===== src/rtl/iter_alu_pkg.sv =====
// iter_alu_pkg: ALU op codes, branch compare codes and FSM state encoding
// shared by iter_alu and the ALU control unit.
package iter_alu_pkg;
   localparam logic [3:0] ALU_ADD = 4'b0000;
   localparam logic [3:0] ALU_SUB = 4'b0001;
   localparam logic [3:0] ALU_AND = 4'b0100;
   localparam logic [3:0] ALU_OR  = 4'b0101;
   localparam logic [3:0] ALU_XOR = 4'b1000;
   localparam logic [3:0] ALU_SLL = 4'b1010;
   localparam logic [3:0] ALU_SRL = 4'b1011;
   localparam logic [3:0] BR_EQ   = 4'b0000;
   localparam logic [3:0] BR_NE   = 4'b1010;
   localparam logic [3:0] BR_LT   = 4'b1000;
   localparam logic [3:0] BR_GE   = 4'b1011;
   typedef enum logic [1:0] {IDLE, SHIFT, DONE} state_t;
endpackage


===== src/rtl/iter_alu_shifter.sv =====
// iter_alu_shifter: 1-bit-per-cycle logical shifter; done marks the edge
// that performs the final shift, whose value is presented on next_val.
module iter_alu_shifter
   import iter_alu_pkg::*;
#(
   parameter int DATA_WIDTH  = 32,
   parameter int SHAMT_WIDTH = 5
) (
   input  logic                   clk,
   input  logic                   reset,
   input  logic                   flush,
   input  logic                   load,
   input  logic                   right,
   input  logic [DATA_WIDTH-1:0]  din,
   input  logic [SHAMT_WIDTH-1:0] amount,
   output logic [DATA_WIDTH-1:0]  next_val,
   output logic                   done
);
   logic [DATA_WIDTH-1:0]  sh_q;
   logic [SHAMT_WIDTH-1:0] cnt;
   logic                   dir_q;
   assign next_val = dir_q ? sh_q >> 1 : sh_q << 1;
   assign done     = cnt == SHAMT_WIDTH'(1);
   always_ff @(posedge clk or negedge reset) begin
      if (!reset) begin
         sh_q  <= '0;
         cnt   <= '0;
         dir_q <= 1'b0;
      end else if (flush) begin
         cnt <= '0;
      end else if (load) begin
         sh_q  <= din;
         cnt   <= amount;
         dir_q <= right;
      end else if (cnt != '0) begin
         sh_q <= next_val;
         cnt  <= cnt - SHAMT_WIDTH'(1);
      end
   end
endmodule


===== src/rtl/iter_alu.sv =====
// iter_alu: execute-stage ALU with valid/ready handshake; SLL/SRL iterate one
// bit per cycle unless ITER_ALU_FAST_SHIFT_EN selects a barrel shifter.
module iter_alu
   import iter_alu_pkg::*;
#(
   parameter int DATA_WIDTH  = 32,
   parameter int SHAMT_WIDTH = 5
) (
   input  logic                  clk,
   input  logic                  reset,
   input  logic                  flush,
   input  logic                  in_valid,
   output logic                  in_ready,
   input  logic [3:0]            in_op,
   input  logic                  in_is_branch,
   input  logic [DATA_WIDTH-1:0] in_a,
   input  logic [DATA_WIDTH-1:0] in_b,
   output logic                  out_valid,
   input  logic                  out_ready,
   output logic [DATA_WIDTH-1:0] out_result,
   output logic                  out_bcond,
   output logic                  out_illegal
);
   state_t                 state, nxt;
   logic [SHAMT_WIDTH-1:0] shamt;
   logic [DATA_WIDTH-1:0]  alu_res, sh_val;
   logic                   alu_bcond, alu_ill, start_shift, sh_done, accept;
   assign shamt     = in_b[SHAMT_WIDTH-1:0];
   assign in_ready  = state == IDLE;
   assign out_valid = state == DONE;
   assign accept    = in_ready && in_valid;
`ifdef ITER_ALU_FAST_SHIFT_EN
   assign start_shift = 1'b0;
   assign sh_done     = 1'b0;
   assign sh_val      = '0;
`else
   // zero-amount shifts skip SHIFT: the combinational path already yields in_a
   assign start_shift = !in_is_branch && (in_op == ALU_SLL || in_op == ALU_SRL) && shamt != '0;
   iter_alu_shifter #(.DATA_WIDTH(DATA_WIDTH), .SHAMT_WIDTH(SHAMT_WIDTH)) u_shifter (
      .clk(clk), .reset(reset), .flush(flush), .load(accept && start_shift),
      .right(in_op == ALU_SRL), .din(in_a), .amount(shamt),
      .next_val(sh_val), .done(sh_done)
   );
`endif
   always_comb begin
      alu_res   = '0;
      alu_bcond = 1'b0;
      alu_ill   = 1'b0;
      if (in_is_branch) begin
         alu_res = in_a - in_b;
         case (in_op)
            BR_EQ:   alu_bcond = in_a == in_b;
            BR_NE:   alu_bcond = in_a != in_b;
            BR_LT:   alu_bcond = $signed(in_a) < $signed(in_b);
            BR_GE:   alu_bcond = $signed(in_a) >= $signed(in_b);
            default: begin
               alu_res = '0;
               alu_ill = 1'b1;
            end
         endcase
      end else begin
         case (in_op)
            ALU_ADD: alu_res = in_a + in_b;
            ALU_SUB: alu_res = in_a - in_b;
            ALU_AND: alu_res = in_a & in_b;
            ALU_OR:  alu_res = in_a | in_b;
            ALU_XOR: alu_res = in_a ^ in_b;
`ifdef ITER_ALU_FAST_SHIFT_EN
            ALU_SLL: alu_res = in_a << shamt;
            ALU_SRL: alu_res = in_a >> shamt;
`else
            ALU_SLL, ALU_SRL: alu_res = in_a;
`endif
            default: alu_ill = 1'b1;
         endcase
      end
   end
   always_comb begin
      nxt = state;
      case (state)
         IDLE:    if (in_valid) nxt = start_shift ? SHIFT : DONE;
         SHIFT:   if (sh_done) nxt = DONE;
         DONE:    if (out_ready) nxt = IDLE;
         default: nxt = IDLE;
      endcase
      if (flush) nxt = IDLE;
   end
   always_ff @(posedge clk or negedge reset) begin
      if (!reset) begin
         state       <= IDLE;
         out_result  <= '0;
         out_bcond   <= 1'b0;
         out_illegal <= 1'b0;
      end else begin
         state <= nxt;
         if (flush) begin
            out_result  <= '0;
            out_bcond   <= 1'b0;
            out_illegal <= 1'b0;
         end else if (accept) begin
            out_result  <= alu_res;
            out_bcond   <= alu_bcond;
            out_illegal <= alu_ill;
         end else if (state == SHIFT && sh_done) begin
            out_result <= sh_val;
         end
      end
   end
endmodule


===== config.mk =====
export PLATFORM = asap7
export DESIGN_NAME = iter_alu
export DESIGN_NICKNAME = d
export VERILOG_FILES = /design/src/rtl/iter_alu_pkg.sv /design/src/rtl/iter_alu_shifter.sv /design/src/rtl/iter_alu.sv
export SDC_FILE = /design/constraint.sdc
export NUM_CORES = 1
export LEC_CHECK = 0
export ABC_AREA = 1
export BUFFER_PORTS_ARGS = -buffer_cell BUFx2_ASAP7_75t_R
export CAP_MARGIN = 20
export CORE_ASPECT_RATIO = 0.7
export CORE_MARGIN = 2.5
export CORE_UTILIZATION = 35
export CORNER = BC
export CTS_BUF_LIST = BUFx2_ASAP7_75t_R BUFx4_ASAP7_75t_R BUFx8_ASAP7_75t_R
export CTS_CLUSTER_SIZE = 12
export DETAILED_ROUTE_END_ITERATION = 7
export SYNTH_ARGS = -nofsm -noshare
export SYNTH_HDL_FRONTEND = slang
export SYNTH_HIERARCHICAL = 1
export SYNTH_MINIMUM_KEEP_SIZE = 0
export SYNTH_SLANG_ARGS = --single-unit

===== constraint.sdc =====
# times in ps, capacitances in fF
create_clock -name clk -period 340 [get_ports clk]
set_input_delay 68 -clock clk [delete_from_list [all_inputs] [get_ports clk]]
set_output_delay 68 -clock clk [all_outputs]
set_load 0.5 [all_outputs]

After elaboration in Yosys (flattened, before gate mapping):

Index checks and enable logic that the tools add are counted.

* bits in registers: 74
* latch bits: 0
* memory bits (writable): 0
* memory bits (read-only): 0
* input port bits: 74
* output and inout bits: 36
* word-level logic and storage cells: 78
* memories: 0

* add/subtract/negate cells: 3
* multipliers: 0
* divide/modulo/power cells: 0
* order comparisons: 2
* eq/ne operators: 14
* shift operators: 0
* muxes and demuxes: 27
* bitwise logic cells: 4
* reduce and logical (&&, ||, !) cells: 21

Operators by type and width (count)
* 32-bit two-way mux: 8
* 32-bit case mux with 6 select lines: 1
* 32-bit adder: 1
* 32-bit bitwise AND: 1
* 32-bit equality test: 1
* 32-bit >= comparator: 1
* 32-bit < comparator: 1
* 32-bit inequality test: 1
* 32-bit bitwise OR: 1
* 32-bit subtractor: 1
* 32-bit bitwise XOR: 1
* 5-bit two-way mux: 3
* 4-bit equality test, second input constant: 3
* 2-bit two-way mux: 5
* 5-bit nonzero test: 2
* 4-bit by 3-bit equality test with 1-bit output, second input constant: 2
* 1-bit two-way mux: 8
* 7-bit OR reduction: 1
* 3-bit inequality test, second input constant: 2
* 2-bit case mux with 3 select lines: 1
* 3-bit nonzero test: 2
* 5-bit by 1-bit equality test with 1-bit output, second input constant: 1
* 1-bit logical AND: 5
* 5-bit by 1-bit subtractor with 5-bit output, second input constant: 1
* 15 further kinds: 17

Longest topological paths before layout:

Gate-level depths: netlist of run 1.

* depth in word-level cells: 8
* gate-level depth with buffers: 17
* mapped depth without buffers: 16

Modules after synthesis:

Netlist of run 1, hierarchy kept.

By module, submodules not included
* iter_alu: times used 1, cells an instance 1350, area each 140.741 um^2, seq. area each 13.647 um^2
* iter_alu_shifter: times used 1, cells an instance 380, area each 43.930 um^2, seq. area each 14.405 um^2

Worst setup path after synthesis of run 1:

OpenSTA, ideal clock, no wires.

* path type: in2reg
* start: input in_a[26]
* end: register out_result[31]
* setup time: 15.1 ps
* arrival time: 335.2 ps
* required time: 324.9 ps
* slack: -10.4 ps
* stages: 15
* path buffers: 1
* path through: BUFx2 -> XNOR2x2 -> NAND2x1 -> NOR2x1 -> AOI21x1 -> OAI21x1 -> INVx1 -> AO21x1 -> OA211x2 -> FAx1 -> NAND2x1 -> OA211x2 -> OAI21x1 -> AOI21x1 -> OAI21x1

* cells in the longest elaborated chain, start to end: 5
* elaborated cells on any way between the ends: 7
* those cells by class: add/sub: 2; mux: 5

Ends and longest elaborated chain
* start: declaration: RTL line iter_alu.sv:16 `input logic [DATA_WIDTH-1:0] in_a,`
* 32-bit subtractor / 32-bit adder (equally long branches): RTL line iter_alu.sv:50, iter_alu.sv:64, iter_alu.sv:63
* 32-bit case mux with 6 select lines / 32-bit two-way mux (equally long branches): RTL line iter_alu.sv:62, iter_alu.sv:51
* 32-bit two-way mux *: RTL line iter_alu.sv:49 `if (in_is_branch) begin`
* 32-bit two-way mux *: RTL line iter_alu.sv:100 `end else if (accept) begin`
* 32-bit two-way mux *: RTL line iter_alu.sv:96 `if (flush) begin`
* end signal: assignment: RTL line iter_alu.sv:101 `out_result <= alu_res;`
* end signal: assignment: RTL line iter_alu.sv:105 `out_result <= sh_val;`
* end: declaration: RTL line iter_alu.sv:20 `output logic [DATA_WIDTH-1:0] out_result,`

Every way passes the cells marked *; elsewhere a longest branch is shown, timed or not.
A chain may end at the register's enable or synchronous reset.

Worst setup path in the final report of run 1:

* start: input in_a[18]
* end: register out_result[31]

Same word-level chain as after synthesis.

==> summary.txt, run 1 <==
Run status
  – Status: finished clean

Detailed routing
  – Vias/cell: 7.46
  – Post-Route WL: 6.14 mm
  – First-pass DRT Iterations: 4
  – Final ANT Viol Nets: 0
  – Avg WL per Cell: 2.77 µm
  – Drc violations: 0
  – DR iter-0 viols: 266
  – Via count: 16500

STA
  – Final min period: 311 ps
  – RSZ-0062 raised after global routing: false
  – Crit share post-route: 0.913
  – Final setup viols: 0
  – Final hold vios: 0
  – Final worst clock skew: 4.29 ps
  – Worst slew pin tran: 200 ps
  – Final WS setup: 29.4 ps
  – Final max-slew violation count: 0
  – Max Freq: 3220 MHz
  – Slew margin rel.: 0.376

Floorplan
  – Full die area: 786 µm²
  – Rows: 70
  – I/O pin total: 110
  – Core area: 517 µm²
  – Initial Util: 0.357
  – Die H: 24.2 µm
  – Die W: 32.5 µm

Setup path
  – CP peak stage delay: 43 ps
  – Critical Path RT: 368 ps
  – Maximum fanout along the worst path: 4
  – WP data arrival: 338 ps
  – Crit. End Element: flop
  – Slowest cell on the critical path: FAx1
  – Crit Path Class: in2reg
  – Startpoint types: input port
  – Worst path cell trace: BUFx2 > XNOR2x2 > NAND2x1 > NOR2x1 > NAND2x1 > NOR2x1 > OAI21x1 > AO21x1 > OA211x2 > FAx1 > NAND2x1 > OA211x2 > OAI21x1 > AOI21x1 > OAI21x1
  – WP buf/inv: 1
  – Cell family with most CP delay: compound AO/OA/AOI/OAI gates

Clock tree
  – Post-CTS setup buffer count: 0
  – CTS Buffer Depth: 2
  – Clk Latency, worst-skew pair: 44 ps
  – Number of buffers created by CTS: 9
  – Clock slew at reported path FFs: 17 ps
  – CTS Hold Bufs: 0
  – CTS tree: built
  – CTS H-tree depth: 3
  – Resized cells post-CTS: 0
  – Clk root buf: BUFx8
  – Clock sinks: 74

Cells and area
  – Antenna diodes: 0
  – Area of the multi-input gates: 137 µm²
  – Most frequent cells in the layout: 319 x NAND2x1, 290 x INVx1, 205 x OAI21x1
  – Register Area: 28.1 µm²
  – Commonest non-fill, non-tap cell in the layout: NAND2x1
  – Share of cells above drive strength 1: 0.268
  – NumNets Final: 2113
  – P&R area growth vs syn: 15.8%
  – # fillers: 2762

GRT
  – First-pass GRT wire length: 8.77 mm
  – Total global routing overflow: 0
  – Total GRT Usage: 0.0917
  – Largest net degree at the start of global routing: 46
  – Number of global-route vias before repair: 14400

Synthesis
  – YS warnings: 33
  – Sequential share of the synthesized area: 0.152
  – Flops & latches, synth: 74
  – Main synth FF type: DFFASRHQNx1
  – Adder and majority gate portion of the synthesized area: 0.00474
  – Post-synthesis xor/xnor area fraction: 0.0662
  – Fraction of registers with async set/reset: 1.00
  – Cell Area, Synth: 185 µm²
  – Largest family of logic cells by synthesized area: compound AO/OA/AOI/OAI gates
  – Avg Cell Area, Syn: 0.107 µm²
  – Simple-gate portion of the synthesized area: 0.307
  – Post-synthesis compound-gate area fraction: 0.364
  – Cell variety after synth: 43
  – Cells after Synth: 1730

Placed design
  – Detailed placement HPWL: 5.21 mm
  – Port bufs: 109
  – Final GP Congestion: 0.641
  – Pre-CTS WS: -8.93 ps

Power and ir drop
  – Pwr Total: 2.31 mW
  – Peak supply drop: 5.66 mV
  – Leak: 124 nW
  – Cell area power density: 10800 nW/µm²

Job
  – Total of max-cap violations: 0

Worst hold path
  – Worst hold path type: in2async
## synth_stat cells (18+ instances only)
library cell  number  share of area
AND2x2            57          0.027
AO21x1            76          0.036
AOI21x1          192           0.12
BUFx2             40          0.016
BUFx3             18         0.0085
DFFASRHQNx1       74           0.15
INVx1            291          0.069
NAND2x1          322           0.15
NOR2x1           172          0.081
OA21x2            48          0.027
OAI21x1          205           0.13
XNOR2x2           35          0.030
XOR2x2            38          0.033
## sequential cells by signal (all words and copies together), names as in the netlist
| name | cells |
|---|---|
| u_shifter/cnt | 5 |
| u_shifter/sh_q | 32 |
| out_result | 32 |
| out_illegal | 1 |
| state | 2 |
| u_shifter/dir_q | 1 |
| out_bcond | 1 |
## path summary, 6_finish.rpt
check	startpoint	to	slack, ps	depth (start not counted)
max	in_a[18]	out_result[31]$_DFFE_PN0P_	29	15
min	reset	u_shifter/cnt[2]$_DFFE_PN0P_	35	1
max reg2reg	state[0]$_DFFE_PN0P_	out_result[20]$_DFFE_PN0P_	86	5
min reg2reg	out_result[11]$_DFFE_PN0P_	out_result[11]$_DFFE_PN0P_	38	1
max in group asynchronous	reset	out_result[24]$_DFFE_PN0P_	231	2
min in group clk	out_result[11]$_DFFE_PN0P_	out_result[11]$_DFFE_PN0P_	38	1
## final cells by class
type | count | share of cell area
clock buffers | 9 | 0.00736
clock inverters | 7 | 0.00252
inverters | 296 | 0.0610
multi-input cells | 1285 | 0.642
flip-flops and latches | 74 | 0.131
well taps | 176 | 0.0240
tie cells | 74 | 0.0151
repair buffers | 296 | 0.117
## power by group
part	internal (mW)	switching (mW)	total [mW]
registers	0.420	0.0798	0.500
logic	0.610	0.932	1.54
clock network	0.130	0.141	0.271
total	1.16	1.15	2.31
## stage by stage
step | util | setup TNS, ps | hold WS, ps | instances | area (µm²)
2_1_floorplan | - | -7.93 | 36.8 | 1802 | 188
3_3_place_gp | 0.409 | -6.33 | 38.1 | 2201 | 212
3_5_place_dp | 0.409 | -8.93 | 38.1 | 2201 | 212
4_1_cts | 0.413 | 0 | 34.4 | 2217 | 214
5_1_grt | 0.413 | 0 | 32.6 | 2217 | 214
6_report | 0.413 | 0 | 35.1 | 2217 | 214
## logic make-up (layout without fill, tap and decap cells)
logic type      count (synthesis)  count (layout)
flops                          74              74
compound gates                587             587
fa+ha+maj                       5               5
simple gates                  617             617
buf+inv                       369             608
other cells                     2              74
xor+xnor                       76              76
## routing by layer
layer | vias to the layer above | track usage | wire length, µm
M6 | 0 | 0 | 0
M3 | 1259 | 0.162 | 2610
M4 | 114 | 0.0454 | 1010
M7 | - | 0 | 0
M5 | 2 | 0.0191 | 196
M2 | 9094 | 0.222 | 2310
M1 | 6076 | - | -
(Power assumes the default switching activity.)
==> run 2, diff against run 1 <==
Settings changed: SETUP_SLACK_MARGIN from default to 10.0.
Clock period 340 ps to 310 ps, I/O delays scaled along.
==> run 2 against run 1 <==
Sequential share of layout area decreased by 0.56 points. Total power grew 12%. Setup slack got worse by 19 ps. Sequential power rose by 7.8%. Combinational power grew 14%. Via count increased by 2.0%. Clock skew shrank 1.3 ps. Utilization rose by 1.8 points.
==> summary.txt, run 2 (synthesis results as in run 1) <==
Detailed routing
  – Routed wl M3: 2.61 mm (-0.19%)
  – Avg WL per Cell: 2.64 µm (-4.5%)
  – Top Layer Used: M6
  – Via count: 16900 (+2.0%)
  – WL M2: 2.34 mm (+0.95%)
  – First-pass DRT Iterations: 4 (unchanged)
  – Final ANT Viol Nets: 0 (unchanged)
  – Post-Route WL: 6.09 mm (-0.67%)
  – Drc violations: 0 (unchanged)
  – Vias/cell: 7.32 (-1.9%)
  – M4 wire length: 937 µm (-7.3%)
  – DR iter-0 viols: 271 (+1.9%)

Clock tree
  – CTS tree: built
  – Clock slew at reported path FFs: 14 ps (-3 ps)
  – CTS H-tree depth: 3 (unchanged)
  – Number of buffers created by CTS: 9 (unchanged)
  – Clock sinks: 74 (unchanged)
  – Clk root buf: BUFx8
  – CTS Hold Bufs: 0 (unchanged)
  – Clk Latency, worst-skew pair: 43 ps (about the same)
  – CTS Buffer Depth: 2 (unchanged)

Floorplan
  – Core area: 517 µm² (unchanged)
  – Initial Util: 0.357 (unchanged)
  – I/O pin total: 110 (unchanged)
  – Die H: 24.2 µm (unchanged)
  – Rows: 70 (unchanged)
  – Full die area: 786 µm² (unchanged)
  – Die W: 32.5 µm (unchanged)

Setup path
  – Critical Path RT: 337 ps (-31 ps)
  – WP data arrival: 327 ps (-11 ps)
  – Slowest cell on the critical path: FAx1
  – Startpoint types: input port
  – Cell family with most CP delay: compound AO/OA/AOI/OAI gates
  – Crit Path Class: in2reg
  – Crit-path most repeated cell: OAI21x1
  – Maximum fanout along the worst path: 3 (-1)
  – Worst r2r path cells: 8 (+3)
  – CP peak stage delay: 34 ps (-10 ps)
  – Reg-to-reg setup timing slack: 50 ps (-36 ps)
  – Worst r2r src: state[0]$_DFFE_PN0P_
  – R2R Path End: out_result[26]$_DFFE_PN0P_
  – Crit. End Element: flop
  – WP buf/inv: 3 (+2)
  – Worst path cell trace: BUFx2 > XNOR2x2 > AOI21x1 > OAI21x1 > AOI21x1 > OAI21x1 > INVx1 > AO21x1 > OA211x2 > FAx1 > BUFx3 > NAND2x1 > OA211x2 > OAI21x1 > AOI21x1 > OAI21x1

STA
  – Max Freq: 3330 MHz
  – Slew margin rel.: 0.508 (+0.131)
  – Final max-slew violation count: 0 (unchanged)
  – Final setup viols: 0 (unchanged)
  – Crit share post-route: 0.967
  – Final min period: 300 ps
  – Final WS setup: 10.1 ps (-19.3 ps)
  – RSZ-0062 raised after global routing: true
  – Final hold vios: 0 (unchanged)
  – Worst slew pin tran: 158 ps (-42.1 ps)
  – Final worst clock skew: 3.00 ps (-1.29 ps)

Placed design
  – Area after DPL: 218 µm² (+3.2%)
  – Final GP Congestion: 0.647 (+0.94%)
  – Pre-CTS WS: -28.5 ps (-19.5 ps)
  – Port bufs: 109 (unchanged)
  – Detailed placement HPWL: 5.26 mm (+0.90%)

Cells and area
  – # fillers: 2789 (+0.98%)
  – Most frequent cells in the layout: 312 x NAND2x1, 284 x INVx1, 272 x BUFx3
  – Register Area: 28.1 µm² (unchanged)
  – Commonest non-fill, non-tap cell in the layout: NAND2x1
  – NumNets Final: 2201 (+4.2%)
  – Top flop regs: out_result (32), u_shifter/sh_q (32), u_shifter/cnt (5)
  – Final std cell area, no fill: 223 µm² (+4.4%)
  – Area of the multi-input gates: 138 µm² (+0.55%)
  – Antenna diodes: 0 (unchanged)
  – Share of cells above drive strength 1: 0.306 (+0.0387)
  – P&R area growth vs syn: 20.9%

Power and ir drop
  – Leak: 133 nW (+7.6%)
  – Peak supply drop: 6.32 mV (+12%)
  – Cell area power density: 11600 nW/µm² (+7.6%)

GRT
  – Number of global-route vias before repair: 14800 (+2.9%)
  – Total global routing overflow: 0 (unchanged)
  – First-pass GRT wire length: 8.84 mm (+0.80%)
  – Largest net degree at the start of global routing: 51 (+11%)
  – Total GRT Usage: 0.0916 (-0.000137)

Run status
  – Status: finished clean

Worst hold path
  – Worst hold path type: in2async

Job
  – Total of max-cap violations: 0 (unchanged)
==> run 2: changes by cell type in the layout (fill, tap and decap cells not counted), moves of 5 or more <==
cell	delta
BUFx3	+96
BUFx2	-18
BUFx6f	+8
NAND2x1	-7
NAND2x2	+7
INVx1	-6
NOR2x1	-5
NOR2x2	+5
==> run 2: timing repair <==
item / 4_1_cts / 5_1_grt
setup buffers: 0 / 18
setup endpoints to repair: 0 / 1
gates resized for setup: 0 / 39
==> run 2: per-stage QoR <==
step	power, mW	hold WS (ps)	setup TNS, ps	utilization	instances
after floorplan	1.91	36.8	-30.6	-	1802
after global placement	2.25	38.2	-27.1	0.422	2271
after detailed placement	2.26	38.3	-37.7	0.422	2271
after CTS	2.57	26.0	0	0.426	2287
after global routing	2.70	25.3	0	0.431	2305
final	2.60	27.0	0	0.431	2305
==> run 2: report_power, final <==
group	switching, mW	internal (mW)
Combinational	1.04	0.706
Sequential	0.0780	0.461
Clock	0.153	0.156
Total	1.27	1.32
==> run 2: worst max-delay path by stage <==
stage                     startpoint                         end  slack, ps  cells past startpoint
after floorplan             in_b[11]  out_result[31]$_DFFE_PN0P_        -31                     17
after global placement      in_a[16]  out_result[31]$_DFFE_PN0P_        -25                     15
after detailed placement    in_b[16]  out_result[31]$_DFFE_PN0P_        -28                     15
after CTS                   in_b[16]  out_result[31]$_DFFE_PN0P_         15                     15
after global routing        in_b[12]  out_result[31]$_DFFE_PN0P_          6                     17
final                       in_b[20]  out_result[31]$_DFFE_PN0P_         10                     16
==> run 2: final cells by class <==
cell class                 instances  share of cell area
tie                               74              0.0145
clock buffer                      10             0.00784
timing repair buffer             384               0.150
inverter                         296              0.0588
sequential                        74               0.126
tap                              176              0.0230
multi-input combinational       1285               0.618
clock inverter                     6             0.00216
==> run 2: layer usage <==
layer	up-vias	global-route usage
M1	6252	-
M2	9242	0.225
M3	1270	0.162
M4	116	0.0410
M5	2	0.0195
M6	0	0
M7	-	0
==> run 3, diff against run 2 <==
Settings changed: GPL_TIMING_DRIVEN from default to 0.
==> run 3 against run 2 <==
The run now ends with setup timing unresolved. Non-clock buffer count down 136. First-iteration DRC count is 19% higher. Clock skew grew 0.052 ps. Sequential power barely moved. Fmax shrank 5.2%. Sequential cell count stayed put. Sequential share of layout area up 0.70 points. Global-route usage grew 0.38 points. Total power is 1.2% lower. Setup slack got worse by 16 ps. Critical endpoint unchanged. Largest power group unchanged.
==> summary.txt, run 3 (synthesis results as in run 1) <==
Clock tree
  – CTS tree: built
  – CTS H-tree depth: 3 (unchanged)
  – Clk root buf: BUFx8
  – Clock slew at reported path FFs: 12 ps (-2 ps)
  – CTS Buffer Depth: 2 (unchanged)
  – Number of buffers created by CTS: 9 (unchanged)
  – Clock sinks: 74 (unchanged)
  – Clk Latency, worst-skew pair: 42 ps (about the same)

Power and ir drop
  – Clock power share: 0.119 (about the same)
  – Combinational cell fraction of total power: 0.671 (-0.002)
  – Peak supply drop: 6.19 mV (-2.1%)
  – Leak: 122 nW (-8.3%)
  – Flop pwr share: 0.210 (+0.003)
  – Int Pwr: 1.28 mW (-3.0%)
  – Sw Ratio: 0.500 (+0.00945)
  – Pwr Total: 2.57 mW (-1.2%)
  – Cell area power density: 12100 nW/µm² (+4.3%)
  – Switching Power: 1.28 mW (+0.74%)

STA
  – Final max-slew violation count: 0 (unchanged)
  – Final worst clock skew: 3.05 ps (+0.0519 ps)
  – Final setup viols: 1 (+1)
  – Worst slew pin tran: 138 ps (-19.5 ps)
  – WHS: 35.6 ps (+8.61 ps)
  – Final min period: 316 ps (+16.5 ps)
  – Final WS setup: -6.37 ps (-16.5 ps)
  – Slew margin rel.: 0.569 (+0.0609)
  – Final hold vios: 0 (unchanged)
  – Crit share post-route: 1.02 (+0.0532)
  – Max Freq: 3160 MHz (-5.2%)
  – RSZ-0062 raised after global routing: true

Setup path
  – Worst r2r src: state[0]$_DFFE_PN0P_
  – Crit. End Element: flop
  – Startpoint types: input port
  – Slowest cell on the critical path: FAx1
  – CP Launch Point: in_b[1]
  – Reg-to-reg setup timing slack: 20 ps (-30 ps)
  – WP data arrival: 344 ps (+17 ps)
  – Worst r2r path cells: 11 (+3)
  – Cell family with most CP delay: compound AO/OA/AOI/OAI gates
  – Crit Path Class: in2reg
  – R2R Path End: u_shifter/sh_q[22]$_DFFE_PN0P_
  – WP buf/inv: 2 (-1)
  – Maximum fanout along the worst path: 4 (+1)
  – CP peak stage delay: 43 ps (+10 ps)
  – Worst path cell trace: BUFx3 > BUFx6f > XNOR2x2 > NAND2x1 > OAI21x1 > AOI21x1 > NOR2x2 > OAI21x1 > AO21x1 > OA211x2 > FAx1 > NAND2x1 > OA211x2 > OAI21x1 > AOI21x1 > OAI21x1
  – Crit-path most repeated cell: OAI21x1
  – Critical Path RT: 337 ps (about the same)

Detailed routing
  – Post-Route WL: 6.38 mm (+4.6%)
  – First-pass DRT Iterations: 6 (+2)
  – Vias/cell: 7.73 (+5.5%)
  – Final ANT Viol Nets: 0 (unchanged)
  – DR iter-0 viols: 323 (+19%)
  – Via count: 16800 (-0.74%)
  – Avg WL per Cell: 2.94 µm (+11%)
  – Drc violations: 0 (unchanged)

Cells and area
  – Final Core Density: 0.409 (-0.0227)
  – Antenna diodes: 0 (unchanged)
  – Most frequent cells in the layout: 312 x NAND2x1, 284 x INVx1, 205 x OAI21x1
  – # fillers: 2782 (-0.25%)
  – P&R area growth vs syn: 14.5%
  – Finished Layout Cells: 2169 (-5.9%)
  – Register Area: 28.1 µm² (unchanged)
  – Area of the multi-input gates: 138 µm² (about the same)
  – Share of cells above drive strength 1: 0.259 (-0.0468)
  – NumNets Final: 2065 (-6.2%)
  – Commonest non-fill, non-tap cell in the layout: NAND2x1
  – Top flop regs: out_result (32), u_shifter/sh_q (32), u_shifter/cnt (5)

Worst hold path
  – Hold Path Depth: 3
  – Worst hold path type: in2reg
  – Hold EP: u_shifter/cnt[4]$_DFFE_PN0P_
  – Hold Path Origin: in_b[4]

Placed design
  – Detailed placement HPWL: 5.41 mm (+2.9%)
  – Pre-CTS WS: -77.5 ps (-49.1 ps)
  – Final GP Congestion: 0.655 (+1.3%)
  – Port bufs: 101 (-7.3%)
  – Cells after DPL: 2080 (-8.4%)

Run status
  – Status: finished, violations left
  – Failing checks: setup timing

Floorplan
  – Die H: 24.2 µm (unchanged)
  – Initial Util: 0.357 (unchanged)
  – Die W: 32.5 µm (unchanged)
  – Rows: 70 (unchanged)
  – Core area: 517 µm² (unchanged)
  – I/O pin total: 110 (unchanged)
  – Full die area: 786 µm² (unchanged)

GRT
  – Total global routing overflow: 0 (unchanged)
  – First-pass GRT wire length: 9.04 mm (+2.3%)
  – Number of global-route vias before repair: 14500 (-2.0%)
  – Total GRT Usage: 0.0954 (+0.00382)
  – Largest net degree at the start of global routing: 39 (-24%)

Job
  – Total of max-cap violations: 0 (unchanged)
## run 3: changes by cell type in the layout (fill, tap and decap cells not counted), sizes merged
cell | previous run | this run
BUF | 394 | 259
INV | 302 | 301
## run 3: layout make-up
| type | instances | share of cell area |
|---|---|---|
| Multi-Input combinational cell | 1285 | 0.653 |
| Sequential cell | 74 | 0.133 |
| Timing Repair Buffer | 176 | 0.0680 |
| Inverter | 296 | 0.0621 |
| Buffer | 72 | 0.0345 |
| Tap cell | 176 | 0.0243 |
| Tie cell | 74 | 0.0153 |
| Clock buffer | 11 | 0.00862 |
| Clock inverter | 5 | 0.00165 |
## run 3: power groups by stage
stage | logic [mW] | registers [mW] | clock network (mW)
after CTS | 1.70 | 0.540 | 0.304
after global placement | 1.63 | 0.546 | 0
after global routing | 1.80 | 0.546 | 0.317
after floorplan | 1.38 | 0.537 | 0
final | 1.72 | 0.540 | 0.305
after detailed placement | 1.64 | 0.547 | 0
## run 3: worst max path at each step
| stage | slack [ps] | cells past startpoint | to |
|---|---|---|---|
| after floorplan | -31 | 17 | out_result[31]$_DFFE_PN0P_ |
| after global placement | -78 | 15 | out_result[31]$_DFFE_PN0P_ |
| after detailed placement | -78 | 15 | out_result[31]$_DFFE_PN0P_ |
| after CTS | 3 | 17 | out_result[31]$_DFFE_PN0P_ |
| after global routing | -10 | 16 | out_result[31]$_DFFE_PN0P_ |
| final | -6 | 16 | out_result[31]$_DFFE_PN0P_ |
## run 3: stage by stage
step | instance area [µm²] | setup TNS (ps)
after floorplan | 189 | -30.6
after global placement | 201 | -1481
after detailed placement | 201 | -1557
after CTS | 211 | 0
after global routing | 212 | -10.1
final | 212 | -6.37
## run 3: metal layers
layer / track usage / share of wire / vias to the layer above / routed length (µm)
M1: - / - / 5979 / -
M4: 0.0544 / 0.18 / 128 / 1140
M7: 0 / 0 / - / 0
M6: 0 / 0.00016 / 0 / 1
M2: 0.240 / 0.39 / 9180 / 2500
M5: 0.0158 / 0.027 / 4 / 171
M3: 0.159 / 0.40 / 1466 / 2560
## run 3: what timing repair did
action | in CTS | in global routing
setup buffers | 67 | 7
hold buffers | 0 | 0
pin swaps | 51 | 13
resized for setup | 40 | 14
endpoints found under the setup margin | 39 | 37
## run 3: tightest hold or removal path: stages
cell,delay [ps]
BUFx2,12
NAND2x1,8
AOI21x1,7
